==> config.mk <==
export PLATFORM = asap7
export DESIGN_NAME = memory1
export DESIGN_NICKNAME = d
export VERILOG_FILES = /design/src/rtl/memory1_pkg.sv /design/src/rtl/memory1_st_align.sv /design/src/rtl/memory1.sv
export SDC_FILE = /design/constraint.sdc
export NUM_CORES = 1
export LEC_CHECK = 0
export BUFFER_PORTS_ARGS = -buffer_cell BUFx2_ASAP7_75t_R
export CAP_MARGIN = 20
export CORE_AREA = 1.5 1.5 14.1 19.3
export CORNER = BC
export CTS_CLUSTER_SIZE = 8
export DETAILED_ROUTE_END_ITERATION = 6
export DIE_AREA = 0 0 15.6 20.8
export PLACE_DENSITY = 0.87
export SYNTH_ARGS = -nofsm -noshare
export SYNTH_HDL_FRONTEND = slang
export SYNTH_HIERARCHICAL = 1
export SYNTH_MINIMUM_KEEP_SIZE = 0
export SYNTH_SLANG_ARGS = --single-unit
==> constraint.sdc <==
# times in ps, capacitances in fF
create_clock -name clk -period 420 [get_ports clk]
set_clock_uncertainty 5 [all_clocks]
set_input_delay 63 -clock clk [delete_from_list [all_inputs] [get_ports clk]]
set_output_delay 63 -clock clk [all_outputs]
set_load 0.5 [all_outputs]
==> src/rtl/memory1_pkg.sv <==
// Shared types for the memory1 stage: stage bundles, forward request, access size and FSM states.
// Latency: n/a (types and helpers only).
// Backpressure: n/a.
package memory1_pkg;

    typedef logic [31:0] u32_t;

    typedef enum logic [1:0] {
        BYTE      = 2'd0,
        HALF_WORD = 2'd1,
        WORD      = 2'd2
    } byte_type_t;

    typedef enum logic [1:0] {
        IDLE = 2'd0,
        WAIT = 2'd1,
        SENT = 2'd2
    } mem1_state_t;

    typedef struct packed {
        u32_t       pc;
        u32_t       pc_plus4;
        u32_t       ex_out;
        u32_t       st_data;
        logic [4:0] rd;
        logic       is_wr_rd;
        logic       is_wr_rd_pc_plus4;
        logic       is_mem;
        logic       is_store;
        byte_type_t byte_type;
        logic       is_signed;
        logic       is_flush;
    } execute_memory1_pass_t;

    typedef struct packed {
        u32_t       pc;
        u32_t       pc_plus4;
        u32_t       ex_out;
        logic [4:0] rd;
        logic       is_wr_rd;
        logic       is_wr_rd_pc_plus4;
        logic       is_mem;
        logic       is_store;
        byte_type_t byte_type;
        logic       is_signed;
        logic       is_flush;
        logic [1:0] byte_en;
        logic       excp_ale;
    } memory1_memory2_pass_t;

    typedef struct packed {
        logic       valid;
        logic [4:0] idx;
        u32_t       data;
    } forward_req_t;

    // True when the access size does not fit the low address bits.
    function automatic logic is_misaligned(input byte_type_t bt, input logic [1:0] lo);
        return ((bt == HALF_WORD) && lo[0]) || ((bt == WORD) && (lo != 2'b00));
    endfunction

endpackage

==> src/rtl/memory1_st_align.sv <==
// Store lane replication and byte-strobe generation for the dcache write port.
// Latency: combinational.
// Backpressure: none; outputs follow inputs.
import memory1_pkg::*;

module st_align (
    input  byte_type_t  byte_type,
    input  logic        is_store,
    input  logic [1:0]  addr,
    input  u32_t        st_data,
    output u32_t        wr_data,
    output logic [3:0]  wr_strb
);

    // Replicate the stored quantity across lanes and pick the strobes it lands on.
    always_comb begin
        wr_data = st_data;
        wr_strb = 4'b0000;
        case (byte_type)
            BYTE: begin
                wr_data = {4{st_data[7:0]}};
                wr_strb = 4'b0001 << addr;
            end
            HALF_WORD: begin
                wr_data = {2{st_data[15:0]}};
                wr_strb = addr[1] ? 4'b1100 : 4'b0011;
            end
            WORD: begin
                wr_data = st_data;
                wr_strb = 4'b1111;
            end
            default: begin
                wr_data = st_data;
                wr_strb = 4'b0000;
            end
        endcase
        if (!is_store) begin
            wr_strb = 4'b0000;
        end
    end

endmodule

==> src/rtl/memory1.sv <==
// Memory1 stage: holds the execute bundle, issues one dcache request per memory op, forwards ALU results.
// Latency: request valid the cycle after the bundle is registered; handshake with ready=1 adds no cycles.
// Backpressure: ready low raises dcache_req_stall and bubbles memory2; MEMORY1_ALIGN_CHECK_EN enables misalign traps.
import memory1_pkg::*;

module memory1 (
    input  logic                  clk,
    input  logic                  rst,
    input  logic                  is_stall,
    input  logic                  is_flush,
    input  execute_memory1_pass_t pass_in,
    output memory1_memory2_pass_t pass_out,
    output forward_req_t          fwd_req,
    output logic                  dcache_req_valid,
    input  logic                  dcache_req_ready,
    output u32_t                  dcache_addr,
    output logic                  dcache_is_wr,
    output u32_t                  dcache_wr_data,
    output logic [3:0]            dcache_wr_strb,
    output logic                  dcache_req_stall
);

    execute_memory1_pass_t pass_in_r;
    mem1_state_t           state;
    mem1_state_t           state_nxt;
    logic                  mem1_flush;
    logic                  ale;
    logic                  done;
    logic                  go;

    // Input register; reset leaves a bubble so nothing downstream acts on stale data.
    always_ff @(posedge clk) begin
        if (rst) begin
            pass_in_r          <= '0;
            pass_in_r.is_flush <= 1'b1;
        end else if (!is_stall) begin
            pass_in_r <= pass_in;
        end
    end

    assign mem1_flush = is_flush | pass_in_r.is_flush;

`ifdef MEMORY1_ALIGN_CHECK_EN
    assign ale = pass_in_r.is_mem & is_misaligned(pass_in_r.byte_type, pass_in_r.ex_out[1:0]);
`else
    assign ale = 1'b0;
`endif

    // A request already handed over for the held instruction must not be reissued.
    assign done = (state == SENT);
    assign go   = pass_in_r.is_mem & ~mem1_flush & ~ale & ~done;

    // Request FSM state register.
    always_ff @(posedge clk) begin
        if (rst) begin
            state <= IDLE;
        end else begin
            state <= state_nxt;
        end
    end

    // Next state and request valid; a flush drops valid at once and returns to IDLE.
    always_comb begin
        state_nxt        = state;
        dcache_req_valid = 1'b0;
        case (state)
            IDLE: begin
                dcache_req_valid = go;
                if (go) begin
                    if (dcache_req_ready) begin
                        state_nxt = is_stall ? SENT : IDLE;
                    end else begin
                        state_nxt = WAIT;
                    end
                end
            end
            WAIT: begin
                dcache_req_valid = ~mem1_flush;
                if (dcache_req_ready) begin
                    state_nxt = is_stall ? SENT : IDLE;
                end
            end
            SENT: begin
                if (!is_stall) begin
                    state_nxt = IDLE;
                end
            end
            default: state_nxt = IDLE;
        endcase
        if (is_flush) begin
            state_nxt = IDLE;
        end
    end

    assign dcache_req_stall = dcache_req_valid & ~dcache_req_ready;
    assign dcache_addr      = pass_in_r.ex_out;
    assign dcache_is_wr     = pass_in_r.is_store;

    st_align u_st_align (
        .byte_type (pass_in_r.byte_type),
        .is_store  (pass_in_r.is_store),
        .addr      (pass_in_r.ex_out[1:0]),
        .st_data   (pass_in_r.st_data),
        .wr_data   (dcache_wr_data),
        .wr_strb   (dcache_wr_strb)
    );

    // Forward non-memory register writes back to execute.
    always_comb begin
        fwd_req       = '0;
        fwd_req.valid = pass_in_r.is_wr_rd & ~pass_in_r.is_mem & ~mem1_flush;
        fwd_req.idx   = pass_in_r.rd;
        fwd_req.data  = pass_in_r.is_wr_rd_pc_plus4 ? pass_in_r.pc_plus4 : pass_in_r.ex_out;
    end

    // Bundle to memory2; a bubble is sent while the dcache has not accepted the request.
    always_comb begin
        pass_out                   = '0;
        pass_out.pc                = pass_in_r.pc;
        pass_out.pc_plus4          = pass_in_r.pc_plus4;
        pass_out.ex_out            = pass_in_r.ex_out;
        pass_out.rd                = pass_in_r.rd;
        pass_out.is_wr_rd          = pass_in_r.is_wr_rd;
        pass_out.is_wr_rd_pc_plus4 = pass_in_r.is_wr_rd_pc_plus4;
        pass_out.is_mem            = pass_in_r.is_mem & ~ale;
        pass_out.is_store          = pass_in_r.is_store;
        pass_out.byte_type         = pass_in_r.byte_type;
        pass_out.is_signed         = pass_in_r.is_signed;
        pass_out.is_flush          = mem1_flush | dcache_req_stall;
        pass_out.byte_en           = pass_in_r.ex_out[1:0];
        pass_out.excp_ale          = ale;
    end

endmodule

==> results.txt, run 1 <==
Cts hold-fix bufs -> 0
I/O pin count -> 367
DRT antenna net count -> 0
Slew @ Worst Pin -> 174 ps
Post-Route WL -> 2830 µm
Sequential cell area -> 41.7 µm²
Residual DRC -> 0
Global Route Usage Sum -> 10.3%
Yosys reg bits -> 143
Clk Latency, worst-skew pair -> 61 ps
Detail Placement HPWL -> 2190 µm
Setup TNS -> 0 ps
Hold Path Depth -> 2
Worst vdd ir -> 4.35 mV
Syn avg cell area -> 0.115 µm²
Top cell type's share of synthesized area -> 38.3%
Wire per inst -> 2.24 µm
Reg2Reg Setup Slack -> 259 ps
Fin crit period -> 336 ps
Count of pins over their slew limit -> 0
Hold path start -> rst
Leading area contributor after synthesis -> DFFHQNx1
Setup ws final -> 83.5 ps
Worst relative slew slack -> 45.7%
Deepest level of the CTS H-tree -> 4
CTS sink cnt -> 143
Final period util -> 80.1%
Synth Net Count -> 1,092
Worst Hold End -> pass_in_r[0]
First-pass GRT wire length -> 4220 µm
Final Hold Vio Count -> 0
First-pass detailed-route iteration total -> 3
Power per cell area -> 11,600 mW/mm²
P_leak -> 85.6 nW
Syn. warnings -> 33
Cell variety after synth -> 22
HP Class -> primary input to flop
Post-CTS Setup Repair Bufs -> 0
Num CTS Buffers -> 17
Clock root cell -> BUFx4
Starting DRT DRC Count -> 273
Starting Density -> 49.3%
Die width -> 15.6 µm
Fin nets -> 1,267
Vias in the first global route -> 7,821
Rows -> 65
Clk slew on worst S/H paths -> 12 ps
Die footprint -> 324 µm²
Vias -> 8,259
Power consumption -> 1.50 mW
Ratio of cells with drive above 1 in the final layout -> 69.3%
Avg Vias per Cell -> 6.54
Gr ovfl total -> 0
Worst setup SP type -> flop
Area Growth Syn to Fin -> 19.1%
Largest net degree at the start of global routing -> 144
RSZ-0062 raised after global routing -> no
CTS tree -> done
Fmax -> 2970 MHz
Main area contributors after synthesis -> DFFHQNx1 38%, OA211x2 15%, BUFx2 13%
CP endpoint kind -> output pin
Worst-path maximum fanout -> 22
# diodes -> 0
Post-synth design cell area -> 109 µm²
DP Worst Slack -> 153 ps
Clock Tree Buf Depth -> 2
IO buf count -> 365
Status -> finished clean
DIE HEIGHT -> 20.8 µm
Seq/Total Area, Yosys -> 38.3%
CP arrival -> 268 ps
Post-layout util -> 58.8%
Post_cts resized -> 0
CORE AREA -> 221 µm²
Final setup viols -> 0
WP data required -> 352 ps
Syn Inst Count -> 946
Max-cap violation count -> 0
Multi-input logic area -> 43.5 µm²
FILL cells -> 1,081
Reg-to-reg startpoint -> pass_out[9]
Path depth of the worst reg2reg path -> 2
Setup CP Type -> flop to output pin
GPL Wtd Cong -> 0.583
Worst R2R End -> pass_out[9]
cells in the mapped netlist (all sizes together):
cell	number
AOI21	3
INV	148
AO21	33
AND2	27
BUF	217
DFFHQN	143
AND5	1
NOR2	2
AND3	5
OR3	1
OR2	140
OA211	140
AND4	1
NAND2	35
TIELO	1
OAI21	1
OA21	48
layer usage:
layer	track usage [%]	wire length, µm	share of wire, %
M7	0	0	0
M6	0	0	0
M5	5.49	246	8.7
M4	5.37	359	13
M3	19.7	1260	44
M2	20.0	969	34
placed cells by master (no fill, tap or decap), types with 2 or more instances in the layout:
cell type,synthesis,layout
AND2x2,27,27
AND3x1,5,5
AO21x1,10,10
AO21x2,23,23
AOI21x1,3,3
BUFx10,0,16
BUFx12,0,4
BUFx2,201,366
BUFx24,0,4
BUFx3,3,4
BUFx4f,0,3
BUFx6f,10,4
DFFHQNx1,143,142
INVx1,147,146
INVx2,1,2
NAND2x1,35,35
NOR2x1,2,2
OA211x2,140,140
OA21x2,48,48
OR2x2,140,140
how the worst max path moves through the flow:
stage | cells after the start | from | to
6_report | 5 | pass_out[5] | dcache_wr_strb[3]
5_1_grt | 5 | pass_out[5] | dcache_wr_strb[3]
4_1_cts | 5 | pass_out[5] | dcache_wr_strb[3]
3_5_place_dp | 5 | pass_out[5] | dcache_wr_strb[3]
3_3_place_gp | 5 | pass_out[5] | dcache_wr_strb[3]
2_1_floorplan | 4 | pass_out[9] | fwd_req[10]
flip-flops by register name, summed over array words and instances (netlist names):
name          cells
pass_out         69
fwd_req           5
pass_in_r        34
dcache_addr      32
state             2
dcache_is_wr      1
cell families after synthesis:
| logic type | share of synthesized area [%] |
|---|---|
| AND/OR/NAND/NOR | 17.1 |
| AO/OA/AOI/OAI | 22.9 |
| buffers and inverters | 21.7 |
| other | 0.0402 |
| flip-flops | 38.3 |
critical path, cell delays in order (launching register included):
cell and delay, ps:
DFFHQNx1 36, INVx1 42, INVx1 58, OA21x2 33
OA21x2 17, BUFx2 13
stage by stage:
stage | std cells | instance area (µm²) | hold WS [ps]
floorplan | 946 | 109 | 44.5
global placement | 1232 | 123 | 45.7
detailed placement | 1232 | 123 | 45.6
CTS | 1263 | 130 | 6.87
global route | 1263 | 130 | 5.10
finish | 1263 | 130 | 10.7
layout make-up:
class / count / share of cell area [%]
inverter: 148 / 5.01
sequential: 143 / 32.1
multi-input combinational: 437 / 33.5
clock buffer: 29 / 4.99
timing repair buffer: 373 / 21.2
clock inverter: 2 / 0.135
tap: 130 / 2.92
tie: 1 / 0.0337
power by group:
part	internal, mW	switching [mW]	total, mW
logic	0.174	0.112	0.287
clock network	0.438	0.211	0.649
registers	0.549	0.0184	0.567
Power figures use the tool's default switching activity.
==> run 2: changes to the inputs <==
==> constraint.sdc (replaced) <==
# times in ps, capacitances in fF
create_clock -name clk -period 320 [get_ports clk]
set_clock_uncertainty 5 [all_clocks]
set_input_delay 48 -clock clk [delete_from_list [all_inputs] [get_ports clk]]
set_output_delay 48 -clock clk [all_outputs]
set_load 0.5 [all_outputs]
==> run 2 against run 1 <==
Flip-flop and latch count did not move. Power rose by 23%. Count of clock-buffer cells in the layout fell by 2. Highest routed layer unchanged. Global-route usage barely moved. Via count rose by 2.5%.
==> results.txt, run 2 (synthesis gave the netlist of run 1 again) <==
Max reg flops -> 69 (unchanged)
Power consumption -> 1.85 mW (was 1.50 mW)
Vias -> 8,468 (was 8,259)
Max-cap violation count -> 0 (unchanged)
Vias in the first global route -> 7,796 (was 7,821)
Worst relative slew slack -> 41.6% (was 45.7%)
Fin crit period -> 287 ps
Final Hold Vio Count -> 0 (unchanged)
Ratio of cells with drive above 1 in the final layout -> 69.4% (was 69.3%)
Largest net degree at the start of global routing -> 88 (was 144)
CTS sink cnt -> 143 (unchanged)
First-pass GRT wire length -> 4230 µm (was 4220 µm)
Starting Density -> 49.3% (unchanged)
FILL cells -> 1,150 (was 1,081)
Setup CP Type -> flop to output pin (unchanged)
Fin nets -> 1,270 (was 1,267)
CP endpoint kind -> output pin (unchanged)
Fmax -> 3480 MHz
Post-CTS Setup Repair Bufs -> 0 (unchanged)
CTS tree -> done (unchanged)
Deepest level of the CTS H-tree -> 4 (unchanged)
I/O pin count -> 367 (unchanged)
CORE AREA -> 221 µm² (unchanged)
Gr ovfl total -> 0 (unchanged)
Num CTS Buffers -> 17 (unchanged)
Detail Placement HPWL -> 2200 µm (was 2190 µm)
Clk Latency, worst-skew pair -> 62 ps (was 61 ps)
GPL Wtd Cong -> 0.605 (was 0.583)
DP Worst Slack -> 103 ps (was 153 ps)
Slowest cell on crit path -> INVx1 (unchanged)
IO buf count -> 365 (unchanged)
Count of pins over their slew limit -> 0 (unchanged)
Rows -> 65 (unchanged)
Wire per inst -> 2.26 µm (was 2.24 µm)
P_leak -> 84.7 nW (was 85.6 nW)
Final setup viols -> 0 (unchanged)
Clock root cell -> BUFx4 (unchanged)
DIE HEIGHT -> 20.8 µm (unchanged)
Cell area after layout -> 129 µm² (was 130 µm²)
Most frequent cells in the layout -> 367 x BUFx2, 146 x INVx1, 142 x DFFHQNx1 (was 366 x BUFx2, 146 x INVx1, 142 x DFFHQNx1)
Starting DRT DRC Count -> 188 (was 273)
First-pass detailed-route iteration total -> 4 (was 3)
# diodes -> 0 (unchanged)
Area Growth Syn to Fin -> 18.5% (was 19.1%)
Avg Vias per Cell -> 6.68 (was 6.54)
CP arrival -> 234 ps (was 268 ps)
Final period util -> 89.8%
Post_cts resized -> 0 (unchanged)
Setup ws final -> 32.8 ps (was 83.5 ps)
Placed inst area -> 123 µm² (about the same)
Die footprint -> 324 µm² (unchanged)
RSZ-0062 raised after global routing -> no (unchanged)
Critical path's largest stage delay -> 45 ps (was 58 ps)
Sequence of cells on the critical path -> INVx1 -> INVx1 -> OA21x2 -> OA21x2 -> BUFx2 (unchanged)
WP data required -> 267 ps (was 352 ps)
Clock Tree Buf Depth -> 2 (unchanged)
Worst vdd ir -> 4.16 mV (was 4.35 mV)
Die width -> 15.6 µm (unchanged)
Setup TNS -> 0 ps (unchanged)
Worst-path maximum fanout -> 13 (was 22)
Power per cell area -> 14,300 mW/mm² (was 11,600 mW/mm²)
Post-Route WL -> 2860 µm (was 2830 µm)
Commonest non-fill, non-tap cell in the layout -> BUFx2 (unchanged)
Global Route Usage Sum -> 10.3% (about the same)
Cts hold-fix bufs -> 1 (was 0)
DRT antenna net count -> 0 (unchanged)
Slew @ Worst Pin -> 187 ps (was 174 ps)
Worst setup SP type -> flop (unchanged)
Post-layout util -> 58.4% (was 58.8%)
Clk slew on worst S/H paths -> 11 ps (was 12 ps)
HP Class -> primary input to flop (unchanged)
Status -> finished clean (unchanged)
Residual DRC -> 0 (unchanged)
==> run 2: cell count changes in the layout (fill, tap and decap cells not counted), sizes merged <==
| cell | change |
|---|---|
| INV | +3 |
| BUF | +1 |
==> run 2: worst max-delay path: cells and delay by family, from the launching register on <==
kind / cells / cell delay, ps
AO/OA/AOI/OAI: 2 / 49
buffers and inverters: 3 / 85
flip-flops: 1 / 36
==> run 2: worst paths after layout <==
check | endpoint | from | cells after the start | slack, ps
min | pass_in_r[0] | rst | 3 | 8
max | dcache_wr_strb[3] | pass_out[5] | 5 | 33
max reg2reg | pass_out[9] | pass_out[9] | 3 | 192
min reg2reg | pass_in_r[44] | pass_in_r[44] | 2 | 46
==> run 2: cell type report <==
| class | instances | area, µm² | share of cell area, % |
|---|---|---|---|
| Timing Repair Buffer | 376 | 27.9 | 21.6 |
| Sequential cell | 143 | 41.7 | 32.3 |
| Tie cell | 1 | 0.0437 | 0.0339 |
| Clock buffer | 27 | 5.16 | 4.00 |
| Inverter | 148 | 6.50 | 5.04 |
| Multi-Input combinational cell | 437 | 43.5 | 33.7 |
| Clock inverter | 5 | 0.423 | 0.328 |
| Tap cell | 130 | 3.79 | 2.94 |
==> run 2: power by group <==
group          internal, mW  switching (mW)
clock                 0.450           0.276
combinational         0.226           0.154
sequential            0.721          0.0188
==> run 2: metal layers <==
layer  track usage (%)  up-vias  part of all wire [%]  wire (µm)
M1                   -     3214                     -          -
M3                19.9      674                    45       1300
M4                5.70      211                    13        384
M2                19.8     4369                    33        942
M7                   0        -                     0          0
M5                5.44        0                   8.1        233
M6                   0        0                     0          0
==> run 2: stage by stage <==
step                std cells  hold WS, ps
floorplan                 946         44.5
global placement         1234         45.8
detailed placement       1234         45.5
CTS                      1267         4.44
global route             1267         3.55
finish                   1267         7.98
